## src/rtl/periph_bus_pkg.sv

```systemverilog
// Shared definitions for the peripheral register bus: opcodes, PIA register
// map, POLL status codes and the bus-master state encoding.
package periph_bus_pkg;

    // Command opcodes carried in byte0[7:6]
    localparam logic [1:0] OP_READ  = 2'b00;
    localparam logic [1:0] OP_WRITE = 2'b01;
    localparam logic [1:0] OP_POLL  = 2'b10;
    localparam logic [1:0] OP_RSVD  = 2'b11;

    // PIA register addresses
    localparam logic [6:0] SWCHA  = 7'h00;
    localparam logic [6:0] SWACNT = 7'h01;
    localparam logic [6:0] SWCHB  = 7'h02;
    localparam logic [6:0] SWBCNT = 7'h03;
    localparam logic [6:0] INTIM  = 7'h04;
    localparam logic [6:0] INSTAT = 7'h05;
    localparam logic [6:0] TIM1T  = 7'h14;
    localparam logic [6:0] TIM8T  = 7'h15;
    localparam logic [6:0] TIM64T = 7'h16;
    localparam logic [6:0] T1024T = 7'h17;

    // POLL status byte
    localparam logic [7:0] ST_MATCH   = 8'h00;
    localparam logic [7:0] ST_TIMEOUT = 8'hFF;

    typedef enum logic [3:0] {
        S_IDLE,
        S_ADDR,
        S_WDATA,
        S_MASK,
        S_MATCH,
        S_ISSUE,
        S_CAPTURE,
        S_RSP0,
        S_RSP1
    } pbm_state_t;

    // States in which a command byte may be accepted
    function automatic logic takes_cmd(input pbm_state_t s);
        return (s == S_IDLE) || (s == S_ADDR) || (s == S_WDATA) ||
               (s == S_MASK) || (s == S_MATCH);
    endfunction

endpackage

```

## src/rtl/periph_bus_master.sv

```systemverilog
// Byte-command initiator for the peripheral register bus.
//
// state     | meaning
// ----------+----------------------------------------------------------
// S_IDLE    | waiting for opcode byte; reserved opcode is dropped here
// S_ADDR    | waiting for address byte
// S_WDATA   | WRITE: waiting for write-data byte
// S_MASK    | POLL: waiting for mask byte
// S_MATCH   | POLL: waiting for match byte
// S_ISSUE   | bus strobe cycle
// S_CAPTURE | cycle after a read strobe; dat_i registered, poll count++
// S_RSP0    | first response byte (READ data or POLL status)
// S_RSP1    | POLL only: last data read
module periph_bus_master #(
    parameter int unsigned POLL_MAX = 255
) (
    input  logic       clk_i,
    input  logic       rst_i,
    input  logic       cmd_valid_i,
    output logic       cmd_ready_o,
    input  logic [7:0] cmd_data_i,
    output logic       rsp_valid_o,
    input  logic       rsp_ready_i,
    output logic [7:0] rsp_data_o,
    output logic       stb_o,
    output logic       we_o,
    output logic [6:0] adr_o,
    output logic [7:0] dat_o,
    input  logic [7:0] dat_i,
    output logic       busy_o
);

    import periph_bus_pkg::*;

    localparam logic [15:0] W_POLL_MAX = 16'(POLL_MAX);

    pbm_state_t r_state;
    pbm_state_t w_state_nxt;

    // Command shadow registers; r_wdat holds write data or the POLL mask
    logic [1:0]  r_op;
    logic [1:0]  w_op_nxt;
    logic [6:0]  r_adr;
    logic [6:0]  w_adr_nxt;
    logic [7:0]  r_wdat;
    logic [7:0]  w_wdat_nxt;
    logic [7:0]  r_match;
    logic [7:0]  w_match_nxt;

    logic [7:0]  r_rdata;
    logic [7:0]  r_status;
    logic [15:0] r_cnt;
    logic [15:0] w_cnt_inc;
    logic        w_hit;
    logic        w_ready;
    logic        w_accept;

    logic        r_stb;
    logic        r_we;
    logic [6:0]  r_bus_adr;
    logic [7:0]  r_bus_dat;

    assign w_ready   = takes_cmd(r_state);
    assign w_accept  = cmd_valid_i & w_ready;
    assign w_cnt_inc = r_cnt + 16'd1;
    assign w_hit     = ((dat_i & r_wdat) == r_match);

    // Next-state and next shadow-register values
    always_comb begin
        w_state_nxt = r_state;
        w_op_nxt    = r_op;
        w_adr_nxt   = r_adr;
        w_wdat_nxt  = r_wdat;
        w_match_nxt = r_match;
        case (r_state)
            S_IDLE: begin
                if (w_accept) begin
                    w_op_nxt    = cmd_data_i[7:6];
                    w_state_nxt = (cmd_data_i[7:6] == OP_RSVD) ? S_IDLE : S_ADDR;
                end
            end
            S_ADDR: begin
                if (w_accept) begin
                    w_adr_nxt = cmd_data_i[6:0];
                    case (r_op)
                        OP_WRITE: w_state_nxt = S_WDATA;
                        OP_POLL:  w_state_nxt = S_MASK;
                        default:  w_state_nxt = S_ISSUE;
                    endcase
                end
            end
            S_WDATA: begin
                if (w_accept) begin
                    w_wdat_nxt  = cmd_data_i;
                    w_state_nxt = S_ISSUE;
                end
            end
            S_MASK: begin
                if (w_accept) begin
                    w_wdat_nxt  = cmd_data_i;
                    w_state_nxt = S_MATCH;
                end
            end
            S_MATCH: begin
                if (w_accept) begin
                    w_match_nxt = cmd_data_i;
                    w_state_nxt = S_ISSUE;
                end
            end
            S_ISSUE: begin
                w_state_nxt = (r_op == OP_WRITE) ? S_IDLE : S_CAPTURE;
            end
            S_CAPTURE: begin
                if (r_op != OP_POLL) begin
                    w_state_nxt = S_RSP0;
                end else if (w_hit || (w_cnt_inc == W_POLL_MAX)) begin
                    w_state_nxt = S_RSP0;
                end else begin
                    w_state_nxt = S_ISSUE;
                end
            end
            S_RSP0: begin
                if (rsp_ready_i) begin
                    w_state_nxt = (r_op == OP_POLL) ? S_RSP1 : S_IDLE;
                end
            end
            S_RSP1: begin
                if (rsp_ready_i) begin
                    w_state_nxt = S_IDLE;
                end
            end
            default: w_state_nxt = S_IDLE;
        endcase
    end

    // State and command shadow registers
    always_ff @(posedge clk_i) begin
        if (rst_i) begin
            r_state <= S_IDLE;
            r_op    <= OP_READ;
            r_adr   <= '0;
            r_wdat  <= '0;
            r_match <= '0;
        end else begin
            r_state <= w_state_nxt;
            r_op    <= w_op_nxt;
            r_adr   <= w_adr_nxt;
            r_wdat  <= w_wdat_nxt;
            r_match <= w_match_nxt;
        end
    end

    // Read capture, poll counter and POLL status; match wins over timeout
    always_ff @(posedge clk_i) begin
        if (rst_i) begin
            r_rdata  <= '0;
            r_status <= ST_MATCH;
            r_cnt    <= '0;
        end else if (r_state == S_IDLE) begin
            r_cnt <= '0;
        end else if (r_state == S_CAPTURE) begin
            r_rdata  <= dat_i;
            r_cnt    <= w_cnt_inc;
            r_status <= w_hit ? ST_MATCH : ST_TIMEOUT;
        end
    end

    // Registered bus outputs, loaded from the next shadow values so the
    // strobe follows the last command byte by one cycle
    always_ff @(posedge clk_i) begin
        if (rst_i) begin
            r_stb     <= 1'b0;
            r_we      <= 1'b0;
            r_bus_adr <= '0;
            r_bus_dat <= '0;
        end else begin
            r_stb <= (w_state_nxt == S_ISSUE);
            if (w_state_nxt == S_ISSUE) begin
                r_we      <= (w_op_nxt == OP_WRITE);
                r_bus_adr <= w_adr_nxt;
                if (w_op_nxt == OP_WRITE) begin
                    r_bus_dat <= w_wdat_nxt;
                end
            end
        end
    end

    // Response byte mux; zero whenever no response is pending
    always_comb begin
        rsp_data_o = '0;
        case (r_state)
            S_RSP0:  rsp_data_o = (r_op == OP_POLL) ? r_status : r_rdata;
            S_RSP1:  rsp_data_o = r_rdata;
            default: rsp_data_o = '0;
        endcase
    end

    // Strobe and ready are masked by reset so neither can assert during it
    assign stb_o       = r_stb & ~rst_i;
    assign cmd_ready_o = w_ready & ~rst_i;
    assign we_o        = r_we;
    assign adr_o       = r_bus_adr;
    assign dat_o       = r_bus_dat;
    assign rsp_valid_o = (r_state == S_RSP0) || (r_state == S_RSP1);
    assign busy_o      = (r_state != S_IDLE);

endmodule

```

## config.mk

```make
export PLATFORM = asap7
export DESIGN_NAME = periph_bus_master
export DESIGN_NICKNAME = d
export VERILOG_FILES = /design/src/rtl/periph_bus_pkg.sv /design/src/rtl/periph_bus_master.sv
export SDC_FILE = /design/constraint.sdc
export NUM_CORES = 1
export LEC_CHECK = 0
export BUFFER_PORTS_ARGS = -buffer_cell BUFx4_ASAP7_75t_R
export CAP_MARGIN = 20
export CORE_ASPECT_RATIO = 0.5
export CORE_MARGIN = 1.5
export CORE_UTILIZATION = 25
export CORNER = WC
export CTS_CLUSTER_DIAMETER = 15
export DETAILED_ROUTE_END_ITERATION = 16
export SYNTH_ARGS = -nofsm -noshare
export SYNTH_HDL_FRONTEND = slang
export SYNTH_SLANG_ARGS = --single-unit
```

## constraint.sdc

```tcl
# times in ps, capacitances in fF
create_clock -name clk_i -period 610 [get_ports clk_i]
set_input_delay 91.5 -clock clk_i [delete_from_list [all_inputs] [get_ports clk_i]]
set_output_delay 91.5 -clock clk_i [all_outputs]
set_load 5 [all_outputs]
```

; ---- After elaboration in Yosys (flattened, before gate mapping)
; Index checks and enable logic that the tools add are counted.
[totals]
register_bits = 78
output_inout_bits = 28
[classes]
n_reduce_logical = 14
mux = 22
n_addsub = 1
eq_ne = 16
n_bitwise = 6
[op_table]
columns = operator, count
row1 = 8-bit two-way mux, 4
row2 = 4-bit one-hot mux with 8 select lines, 1
row3 = 4-bit two-way mux, 7
row4 = 4-bit by 3-bit == test with 1-bit output (second input constant), 5
row5 = 16-bit by 1-bit adder with 16-bit output (second input constant), 1
row6 = 16-bit by 8-bit == test with 1-bit output (second input constant), 1
row7 = 8-bit one-hot mux with 2 select lines, 1
row8 = 7-bit two-way mux, 2
row9 = 8-bit AND, 1
row10 = 4-bit by 2-bit == test with 1-bit output (second input constant), 2
row11 = 8-bit == test, 1
row12 = 2-bit two-way mux, 4
row13 = 1-bit logical OR, 6
row14 = 3-bit one-hot mux with 2 select lines, 1
row15 = 2-bit AND reduction, 3
row16 = 2-bit OR reduction, 3
row17 = 2-bit by 1-bit == test with 1-bit output (second input constant), 2
row18 = 2-bit == test (second input constant), 2
row19 = 4-bit by 1-bit == test with 1-bit output (second input constant), 1
row20 = 4-bit == test (second input constant), 1
row21 = 4-bit logical NOT, 1
row22 = 4-bit nonzero test, 1
row23 = 1-bit AND, 3
row24 = 3-bit two-way mux, 1
row25 = other kinds (3), 4

; ---- Longest topological paths before layout
; Gate-level depths: netlist (run 1).
[depth]
depth_word = 10
depth_mapped = 12

; ---- Worst setup path before layout (run 1)
; Ideal clock, no wire load.
[synth_timing]
path_type = register to register
startpoint = register r_cnt[2]
endpoint = register r_we, in the netlist we_o
required_ps = 582.4
setup_slack_ps = 33.9
t_arrival_ps = 548.5
setup_time_ps = 27.6
n_path_buf = 2
period_less_slack_ps = 576.1
path_stages_with_launch = 11
path_cell_list = DFFHQNx1 > OR4x1 > OR4x1 > OR5x1 > OA21x2 > OR4x1 > AND4x2 > BUFx12f > NAND2x1 > OA211x2 > BUFx2
[synth_via]
elab_chain_len = 7
[synth_rtl]
columns = element, line
row1 = "start, declared", periph_bus_master.sv:52  ; logic [15:0] r_cnt;
row2 = "start signal, assigned", periph_bus_master.sv:163  ; r_cnt <= w_cnt_inc;
row3 = 16-bit by 1-bit adder with 16-bit output, periph_bus_master.sv:65  ; assign w_cnt_inc = r_cnt + 16'd1;
row4 = 16-bit by 8-bit == test with 1-bit output, periph_bus_master.sv:116  ; end else if (w_hit || (w_cnt_inc == W_POLL_MAX)) begin
row5 = 1-bit logical OR, periph_bus_master.sv:116
row6 = 2-bit two-way mux, periph_bus_master.sv:116
row7 = 2-bit two-way mux, periph_bus_master.sv:114  ; if (r_op != OP_POLL) begin
row8 = 4-bit one-hot mux with 8 select lines, periph_bus_master.sv:75  ; case (r_state)
row9 = 4-bit by 3-bit == test with 1-bit output, periph_bus_master.sv:178  ; if (w_state_nxt == S_ISSUE) begin
row10 = "end signal, assigned", periph_bus_master.sv:179  ; r_we <= (w_op_nxt == OP_WRITE);
row11 = "end, declared", periph_bus_master.sv:59  ; logic r_we;
; No other way between the ends.
; A chain may end at the register's enable or synchronous reset.

; ---- Worst setup path after layout (run 1)
[layout_timing]
startpoint = register r_cnt[6]
endpoint = register r_bus_adr[3], in the netlist adr_o[3]
[layout_via]
elab_chain_len = 7
[layout_rtl]
columns = element, line
row1 = 16-bit by 1-bit adder with 16-bit output, periph_bus_master.sv:65
row2 = 16-bit by 8-bit == test with 1-bit output, periph_bus_master.sv:116
row3 = 1-bit logical OR, periph_bus_master.sv:116
row4 = 2-bit two-way mux, periph_bus_master.sv:116
row5 = 2-bit two-way mux, periph_bus_master.sv:114
row6 = 4-bit one-hot mux with 8 select lines, periph_bus_master.sv:75
row7 = 4-bit by 3-bit == test with 1-bit output, periph_bus_master.sv:178
row8 = "end signal, assigned", periph_bus_master.sv:180  ; r_bus_adr <= w_adr_nxt;
row9 = "end, declared", periph_bus_master.sv:60  ; logic [6:0] r_bus_adr;
; No other way between the ends.

==> out/qor.csv, run 1 <==
stage,metric,value,unit
timing,final setup margin,13.2,ps
timing,RSZ-0062 raised after global routing,false,
clocking,CTS root buffer,BUFx4,
run_status,status,"complete, no violations",
die,Site Rows,37,
die,Die X,23.7,µm
synthesis,"Net Count, Synth",447,
grt,Global Route M3 Usage,8.19,%
timing,Fin Hold WS,44.7,ps
placed_design,PortBufs,47,
critical_path,Crit path arrival time,670,ps
timing,TNS Setup,0,ps
timing,Fin. Hold Viols,0,
drt,vias per cell,6.85,
power_and_ir_drop,Lkg Pwr,894,nW
grt,largest net degree at the start of global routing,37,
cells_and_area,# fillers,914,
placed_design,Final GP Congestion,0.528,
timing,final period utilization,97.8,%
timing,skew final,6.62,ps
clocking,CTS Hold Bufs,0,
critical_path,element type at the critical path end,flip-flop,
synthesis,Cells after Synth,427,
flow_run,Max-Cap Viols,0,
drt,Pre-Repair DR Iteration Count,3,
synthesis,average cell area after synthesis,0.125,µm²
cells_and_area,share of layout cells above drive strength 1,38.4,%
synthesis,Async SR Flop Fraction,0,%
critical_path,Startpoint Class,flip-flop,
cells_and_area,NumNets Final,466,
clocking,Clock Latency Late Sink,93,ps
critical_path,largest fanout on the critical path,11,
critical_path,WP data required,683,ps
power_and_ir_drop,VDD IR-drop max,0.00159,V
critical_path,WS Path Type,flip-flop to flip-flop,
cells_and_area,register area,20.7,µm²
timing,Slew Limit Headroom,38.2,%
synthesis,"Seq/Total Area, Yosys",38.7,%
die,initial core utilization,26.0,%
synthesis,Synth Flop Type,DFFHQNx1,
clocking,htree depth,3,
timing,fin. max-slew vios,0,
drt,Iteration-0 DRC Markers,79,
cells_and_area,final core occ,29.4,%
clocking,CTS Sinks,71,
placed_design,Detail Placement HPWL,771,µm
grt,first-pass GRT wire length,1640,µm
drt,post-route ant nets,0,
die,Die Span Y,13.3,µm
grt,GRT M4 Usage,1.28,%
synthesis,Yosys warnings,1,
cells_and_area,area grow syn2layout,13.3,%
drt,DRT Wirelength,1020,µm
grt,vias in the first global route,3352,
placed_design,dpl ws,19.6,ps
clocking,maximum clock path buffer count,2,
timing,worst slew pin tran,198,ps
timing,Setup-failing EPs final,0,
synthesis,Mapped Area,53.5,µm²
clocking,CTS clock-pin slew for the worst setup and hold paths,38,ps
die,core box area,206,µm²
clocking,CTS tree,built,
die,IO Count,48,
cells_and_area,footprint of the multi-input gates,25.8,µm²
synthesis,count of cell types in the netlist,30,
cells_and_area,most frequent cells in the layout,"DFFHQNx1 (69), BUFx4 (56), INVx1 (48)",
clocking,Num CTS Buffers,9,
drt,routed via count,3596,
grt,grt M2 use,8.41,%
grt,gr usage total,3.97,%
power_and_ir_drop,pwr/cell area,4980,mW/mm²
timing,Peak Freq,1680,MHz
cells_and_area,ANT cells,0,
worst_hold_path,HP Class,input port to flip-flop,
die,die footprint,316,µm²
timing,fin crit period,597,ps
synthesis,Synth Register Bits,71,
drt,number of remaining DRC errors,0,
cells_and_area,"commonest non-fill, non-tap cell in the layout",DFFHQNx1,
grt,global route total overflow,0,
grt,global routing's busiest layer,M2,
drt,Wirelength per Cell,1.95,µm
-- layout make-up --
type	count	share of cell area, %
Multi-Input combinational cell	247	42.6
Inverter	48	3.46
Timing Repair Buffer	69	10.7
Clock inverter	1	0.529
Clock buffer	15	4.93
Sequential cell	71	34.2
Tap cell	74	3.56
-- flip-flops by register name, summed over array words and instances, names as in the netlist --
name      count
r_rdata       8
r_stb         1
r_match       8
dat_o         8
r_state       4
r_cnt        16
we_o          1
r_status      1
adr_o         7
r_wdat        8
r_adr         7
r_op          2
-- logic make-up after synthesis --
logic type                synth area share, %
AOI/OAI and AO/OA                        19.8
and+or+nand+nor                          25.1
buffers and inverters                    13.1
DFF                                      38.7
xor gates and xnor gates                 3.30
-- worst paths after layout --
kind | startpoint | endpoint | slack [ps] | cells after the start
min | rsp_ready_i | r_state[3]$_SDFF_PP0_ | 45 | 3
max | r_cnt[6]$_SDFFE_PP0P_ | adr_o[3]$_SDFFE_PP0P_ | 13 | 9
min reg2reg | r_cnt[13]$_SDFFE_PP0P_ | r_cnt[13]$_SDFFE_PP0P_ | 102 | 2
max reg2reg | r_cnt[6]$_SDFFE_PP0P_ | adr_o[3]$_SDFFE_PP0P_ | 13 | 9
-- worst max-delay path, stage by stage, from the launching register on --
cell,delay (ps)
DFFHQNx1,89
OR4x1,73
OR4x1,69
OR5x1,80
OA21x2,40
OR4x1,61
AND4x2,56
BUFx3,52
NOR3x1,24
AO21x2,29
-- Yosys cell counts, types with 7 or more instances --
cell type	number	area (µm²)
DFFHQNx1	71	20.7
BUFx2	57	4.16
INVx1	48	2.10
OA211x2	39	4.55
NAND2x1	36	3.15
AO21x1	24	2.10
AND3x1	22	1.92
OAI21x1	16	1.87
NOR2x1	14	1.22
AND2x2	13	1.14
OR3x1	11	0.962
OR4x1	11	1.12
AO21x2	9	0.919
NOR3x1	7	1.12
XOR2x2	7	1.12
-- stage by stage --
stage	instance area (µm²)	std cells	total power [W]
final	60.6	525	0.000302
after global routing	60.6	525	0.000310
after CTS	60.4	522	0.000303
after detailed placement	56.9	504	0.000183
after global placement	56.9	504	0.000183
after floorplan	53.5	427	0.000179
-- where the power goes --
part / internal (W) / switching (W)
logic: 0.0000259 / 0.0000309
registers: 0.000118 / 0.00000360
clock network: 0.0000808 / 0.0000414
-- per-layer routing --
| metal | vias up | routed length (µm) |
|---|---|---|
| M1 | 1452 | - |
| M2 | 1965 | 413 |
| M3 | 127 | 511 |
| M4 | 52 | 52 |
| M5 | 0 | 47 |
| M6 | 0 | 0 |
| M7 | - | 0 |
-- what timing repair did --
item / CTS / global route
hold endpoints to repair: 0 / 0
gates resized for setup: 3 / 0
cloned: 0 / 0
setup endpoints to repair: 8 / 1
setup buffers: 2 / 3
Power figures use the tool's default switching activity.
==> run 2: changes to the inputs <==
PLACE_DENSITY = 0.47   (was not set)
RECOVER_POWER = 25   (was not set)
==> out/qor.csv, run 2 (synthesized netlist as in run 1, its figures left out) <==
stage,metric,value,unit
die,Die X,23.7,µm
timing,Fin. Hold Viols,0,
critical_path,element type at the critical path end,flip-flop,
clocking,CTS Sinks,71,
drt,vias per cell,6.66,
timing,worst slew pin tran,203,ps
timing,final period utilization,96.8,%
timing,Slew Limit Headroom,36.6,%
drt,WL M2,492,µm
placed_design,PortBufs,47,
drt,number of remaining DRC errors,0,
power_and_ir_drop,Lkg Pwr,855,nW
cells_and_area,NumNets Final,466,
drt,M4 WL post-DR,54,µm
power_and_ir_drop,Internal Pwr Total,0.000178,W
power_and_ir_drop,Net Sw Power,0.0000727,W
drt,routed via count,3495,
drt,post-route ant nets,0,
grt,gr usage total,4.27,%
grt,global route total overflow,0,
worst_hold_path,worst hold start,rsp_ready_i,
drt,Wirelength per Cell,2.09,µm
cells_and_area,"commonest non-fill, non-tap cell in the layout",DFFHQNx1,
critical_path,reg2reg path depth,9,
cells_and_area,Largest register FFs,16,
worst_hold_path,HP Class,input port to flip-flop,
worst_hold_path,hold depth,3,
cells_and_area,register with the most flip-flops,r_cnt,
critical_path,WP data required,681,ps
power_and_ir_drop,Comb pwr share,23.0,%
die,die footprint,316,µm²
power_and_ir_drop,sequential share of power,48.4,%
cells_and_area,most frequent cells in the layout,"DFFHQNx1 (71), BUFx4 (56), INVx1 (48)",
critical_path,largest fanout on the critical path,8,
critical_path,"reg-to-reg slack, setup",20,ps
timing,Peak Freq,1690,MHz
run_status,status,"complete, no violations",
timing,fin. max-slew vios,0,
clocking,maximum clock path buffer count,2,
critical_path,Startpoint Class,flip-flop,
timing,Setup-failing EPs final,0,
grt,first-pass GRT wire length,1710,µm
clocking,CTS root buffer,BUFx4,
power_and_ir_drop,Switching Fraction,28.9,%
cells_and_area,area grow syn2layout,10.1,%
power_and_ir_drop,pwr/cell area,4280,mW/mm²
drt,Pre-Repair DR Iteration Count,4,
cells_and_area,ANT cells,0,
drt,Iteration-0 DRC Markers,67,
drt,WL M3,492,µm
placed_design,Final GP Congestion,0.549,
power_and_ir_drop,VDD IR-drop max,0.00115,V
critical_path,WS Path Type,flip-flop to flip-flop,
cells_and_area,share of layout cells above drive strength 1,37.9,%
timing,fin crit period,590,ps
placed_design,Detail Placement HPWL,822,µm
clocking,htree depth,3,
flow_run,Max-Cap Viols,0,
power_and_ir_drop,Clk network pwr share,28.6,%
clocking,CTS Hold Bufs,0,
cells_and_area,# fillers,978,
grt,largest net degree at the start of global routing,21,
grt,vias in the first global route,3373,
die,core box area,206,µm²
clocking,Num CTS Buffers,9,
worst_hold_path,Hold Path End,r_state[3]$_SDFF_PP0_,
timing,TNS Setup,0,ps
timing,Fin Hold WS,51.5,ps
die,IO Count,48,
die,Die Span Y,13.3,µm
critical_path,Crit path arrival time,661,ps
drt,highest metal used,M5,
die,initial core utilization,26.0,%
clocking,CTS clock-pin slew for the worst setup and hold paths,36,ps
critical_path,Critical R2R Capture,adr_o[5]$_SDFFE_PP0P_,
drt,DRT Wirelength,1100,µm
clocking,Clock Latency Late Sink,93,ps
die,Site Rows,37,
critical_path,R2R Path Start,r_cnt[6]$_SDFFE_PP0P_,
clocking,CTS tree,built,
timing,skew final,7.66,ps
timing,RSZ-0062 raised after global routing,false,
run 2: changes by cell type in the layout (fill, tap and decap cells not counted), sizes merged:
cell / delta
BUF: -1
INV: +2
CKINVDC: -1
run 2: area by class of cell:
| class | instances | area, µm² | share of cell area [%] |
|---|---|---|---|
| tap | 74 | 2.16 | 3.66 |
| clock buffer | 14 | 1.50 | 2.55 |
| clock inverter | 2 | 0.146 | 0.247 |
| sequential | 71 | 20.7 | 35.1 |
| inverter | 48 | 2.10 | 3.56 |
| multi-input combinational | 247 | 25.8 | 43.8 |
| timing repair buffer | 69 | 6.50 | 11.0 |
run 2: what timing repair did:
action / in CTS / in global routing
gates resized for setup: 1 / 0
cloned: 0 / 0
endpoints found under the setup margin: 8 / 8
setup buffers: 0 / 2
run 2: how the worst max path moves through the flow:
stage	from	endpoint	slack, ps	depth (start not counted)
floorplan	r_cnt[2]$_SDFFE_PP0P_	we_o$_SDFFE_PP0P_	34	10
global placement	r_cnt[6]$_SDFFE_PP0P_	adr_o[3]$_SDFFE_PP0P_	26	9
detailed placement	r_cnt[6]$_SDFFE_PP0P_	adr_o[3]$_SDFFE_PP0P_	24	9
CTS	r_state[2]$_SDFF_PP0_	rsp_data_o[5]	4	5
global route	r_cnt[6]$_SDFFE_PP0P_	adr_o[5]$_SDFFE_PP0P_	3	9
finish	r_cnt[6]$_SDFFE_PP0P_	adr_o[5]$_SDFFE_PP0P_	20	9
run 2: critical path, cell delays in order (launching register included):
cell and delay, ps:
DFFHQNx1 89, OR4x1 72, OR4x1 69, OR5x1 79
OA21x2 39, OR4x1 60, AND4x2 53, BUFx3 51
NOR3x1 23, AO21x1 31
run 2: power groups by stage:
stage | clock network [W] | registers (W) | logic [W]
2_1_floorplan | 0 | 0.000126 | 0.0000521
3_3_place_gp | 0 | 0.000127 | 0.0000577
3_5_place_dp | 0 | 0.000127 | 0.0000574
4_1_cts | 0.0000739 | 0.000122 | 0.0000577
5_1_grt | 0.0000775 | 0.000122 | 0.0000611
6_report | 0.0000720 | 0.000122 | 0.0000580
run 2: stage by stage:
stage                     power [W]  instance area [µm²]  std cells  utilization (%)  setup slack (ps)
after global routing       0.000261                 58.9        525             28.6              2.78
after floorplan            0.000179                 53.5        427                -              33.9
final                      0.000252                 58.9        525             28.6              19.8
after detailed placement   0.000184                 57.1        507             27.7              24.4
after CTS                  0.000254                 58.8        523             28.5              4.44
after global placement     0.000185                 57.1        507             27.7              26.3
run 2: per-layer routing:
metal	track usage (%)	up-vias
M7	0	-
M6	0	0
M4	1.34	58
M5	1.72	0
M2	10.2	1854
M1	-	1452
M3	7.69	131
==> run 3: changes to the inputs <==
ABC_AREA = 1   (was not set)
clock period = 660 ps   (was 610 ps; I/O delays follow)
==> out/qor.csv, run 3 <==
stage,metric,value,unit
run_status,status,"complete, no violations",
cells_and_area,share of layout cells above drive strength 1,33.3,%
synthesis,"top cells by area, synth","DFFHQNx1 (35%), NAND2x1 (8.2%), NOR2x1 (6.2%)",
placed_design,PortBufs,47,
placed_design,Detail Placement HPWL,916,µm
power_and_ir_drop,VDD IR-drop max,0.000998,V
cells_and_area,final core occ,29.6,%
power_and_ir_drop,sequential share of power,47.2,%
drt,DRT Wirelength,1200,µm
clocking,CTS tree,built,
critical_path,Crit path arrival time,686,ps
drt,post-route ant nets,0,
die,IO Count,48,
timing,final period utilization,93.0,%
drt,routed via count,3916,
synthesis,Synth Flop Type,DFFHQNx1,
power_and_ir_drop,pwr/cell area,3330,mW/mm²
drt,vias per cell,6.37,
worst_hold_path,HP Class,input port to flip-flop,
synthesis,Cells after Synth,498,
grt,grt M2 use,9.92,%
synthesis,count of cell types in the netlist,27,
cells_and_area,Finished Layout Cells,615,
cells_and_area,"commonest non-fill, non-tap cell in the layout",INVx1,
synthesis,"Net Count, Synth",518,
synthesis,"Seq/Total Area, Yosys",34.8,%
cells_and_area,register with the most flip-flops,r_cnt,
grt,gr usage total,4.33,%
critical_path,WS Path Type,flip-flop to flip-flop,
synthesis,Synth Register Bits,71,
drt,Pre-Repair DR Iteration Count,4,
placed_design,Final GP Congestion,0.532,
cells_and_area,most frequent cells in the layout,"INVx1 (72), DFFHQNx1 (71), NAND2x1 (56)",
clocking,Resized cells post-CTS,0,
critical_path,element type at the critical path end,flip-flop,
power_and_ir_drop,Net Sw Power,0.0000646,W
clocking,htree depth,3,
die,Die X,24.8,µm
timing,TNS Setup,0,ps
die,core box area,229,µm²
clocking,Post-CTS Setup Bufs,0,
timing,worst slew pin tran,223,ps
timing,Fin. Hold Viols,0,
clocking,Clock Latency Late Sink,77,ps
timing,skew final,4.71,ps
power_and_ir_drop,Internal Pwr Total,0.000160,W
grt,global route total overflow,0,
timing,final setup margin,46.0,ps
synthesis,average cell area after synthesis,0.119,µm²
grt,Global Route M3 Usage,8.34,%
grt,vias in the first global route,3612,
timing,fin crit period,614,ps
synthesis,Async SR Flop Fraction,0,%
clocking,maximum clock path buffer count,2,
cells_and_area,area grow syn2layout,13.9,%
die,Site Rows,39,
die,initial core utilization,25.9,%
timing,fin. max-slew vios,0,
critical_path,WP data required,732,ps
drt,number of remaining DRC errors,0,
synthesis,Yosys top cell area share,34.8,%
timing,Setup-failing EPs final,0,
synthesis,Mapped Area,59.5,µm²
drt,Wirelength per Cell,1.95,µm
power_and_ir_drop,Clk network pwr share,38.7,%
clocking,CTS Sinks,71,
cells_and_area,ANT cells,0,
placed_design,Inst Count DP,599,
placed_design,dpl ws,46.8,ps
synthesis,Synth top cells by count,"INVx1 (73), DFFHQNx1 (71), NAND2x1 (56), NOR2x1 (42), AND2x2 (36)",
critical_path,Startpoint Class,flip-flop,
power_and_ir_drop,Lkg Pwr,949,nW
clocking,CTS root buffer,BUFx8,
grt,GRT M4 Usage,1.45,%
die,die footprint,345,µm²
clocking,CTS Hold Bufs,0,
flow_run,Max-Cap Viols,0,
clocking,CTS clock-pin slew for the worst setup and hold paths,27,ps
timing,RSZ-0062 raised after global routing,false,
cells_and_area,Largest register FFs,16,
synthesis,Yosys warnings,1,
timing,Peak Freq,1630,MHz
synthesis,leading area contributor after synthesis,DFFHQNx1,
synthesis,most frequent cell after synthesis,INVx1,
grt,global routing's busiest layer,M2,
cells_and_area,NumNets Final,552,
grt,first-pass GRT wire length,1900,µm
drt,Iteration-0 DRC Markers,40,
grt,largest net degree at the start of global routing,26,
power_and_ir_drop,Switching Fraction,28.6,%
critical_path,largest fanout on the critical path,15,
timing,Slew Limit Headroom,30.3,%
power_and_ir_drop,Comb pwr share,14.1,%
cells_and_area,# fillers,1073,
clocking,Num CTS Buffers,9,
die,Die Span Y,13.9,µm
-- run 3: cell count changes after synthesis, sizes merged, moves of 13 or more --
cell / previous run / this run
NOR2: 14 / 48
NAND2: 37 / 60
AND2: 13 / 37
OA211: 39 / 11
AOI21: 2 / 21
OA21: 6 / 35
INV: 48 / 75
BUF: 61 / 30
OAI21: 16 / 29
-- run 3: cell type report --
cell class	instances	area [µm²]	share of cell area, %
timing repair buffer	53	5.25	7.75
multi-input combinational	322	33.1	48.8
sequential	71	20.7	30.6
clock inverter	7	1.56	2.30
clock buffer	9	1.57	2.32
inverter	75	3.32	4.91
tap	78	2.27	3.36
-- run 3: power groups by stage --
stage | registers [W] | logic [W] | clock network (W)
floorplan | 0.000110 | 0.0000249 | 0
global placement | 0.000110 | 0.0000323 | 0
detailed placement | 0.000110 | 0.0000322 | 0
CTS | 0.000107 | 0.0000324 | 0.0000901
global route | 0.000107 | 0.0000338 | 0.0000937
finish | 0.000107 | 0.0000318 | 0.0000875
-- run 3: routing by layer --
| metal | vias to the layer above | part of all wire (%) | routed length, µm |
|---|---|---|---|
| M1 | 1638 | - | - |
| M2 | 2115 | 44 | 526 |
| M3 | 113 | 47 | 563 |
| M4 | 50 | 4.9 | 59 |
| M5 | 0 | 4.2 | 50 |
| M6 | 0 | 0 | 0 |
| M7 | - | 0 | 0 |
-- run 3: kinds of logic (layout without fill, tap and decap cells) --
kind of cell | Yosys count | count (layout) | share of synthesized area [%]
simple gates | 180 | 180 | 29.1
buf+inv | 105 | 144 | 9.59
xor+xnor | 13 | 13 | 3.51
flops | 71 | 71 | 34.8
compound gates | 129 | 129 | 23.0
-- run 3: worst max-delay path: stages, from the launching register on --
cell and delay, ps:
DFFHQNx1 108, NOR2x2 45, NAND2x2 39, INVx2 21
NAND2x2 30, NOR2x2 31, XOR2x2 55, NAND3x1 17
OAI21x1 23, AOI21x1 34, NAND3x1 114, AND2x2 69
NOR2x2 17
-- run 3: stage by stage --
step / hold slack, ps / total power (W) / instance area [µm²]
finish: 48.6 / 0.000226 / 67.7
global route: 43.2 / 0.000234 / 67.7
CTS: 45.0 / 0.000229 / 67.7
detailed placement: 78.4 / 0.000142 / 64.6
global placement: 78.7 / 0.000142 / 64.6
floorplan: 75.6 / 0.000135 / 59.5
-- run 3: final timing paths --
check | from | cells past startpoint | to | slack, ps
worst min register to register | adr_o[3]$_SDFFE_PP0P_ | 1 | adr_o[3]$_SDFFE_PP0P_ | 78
worst max register to register | r_cnt[2]$_SDFFE_PP0P_ | 12 | dat_o[6]$_SDFFE_PP0P_ | 46
worst max-delay path | r_cnt[2]$_SDFFE_PP0P_ | 12 | dat_o[6]$_SDFFE_PP0P_ | 46
worst min-delay path | rsp_ready_i | 2 | r_state[3]$_SDFF_PP0_ | 49
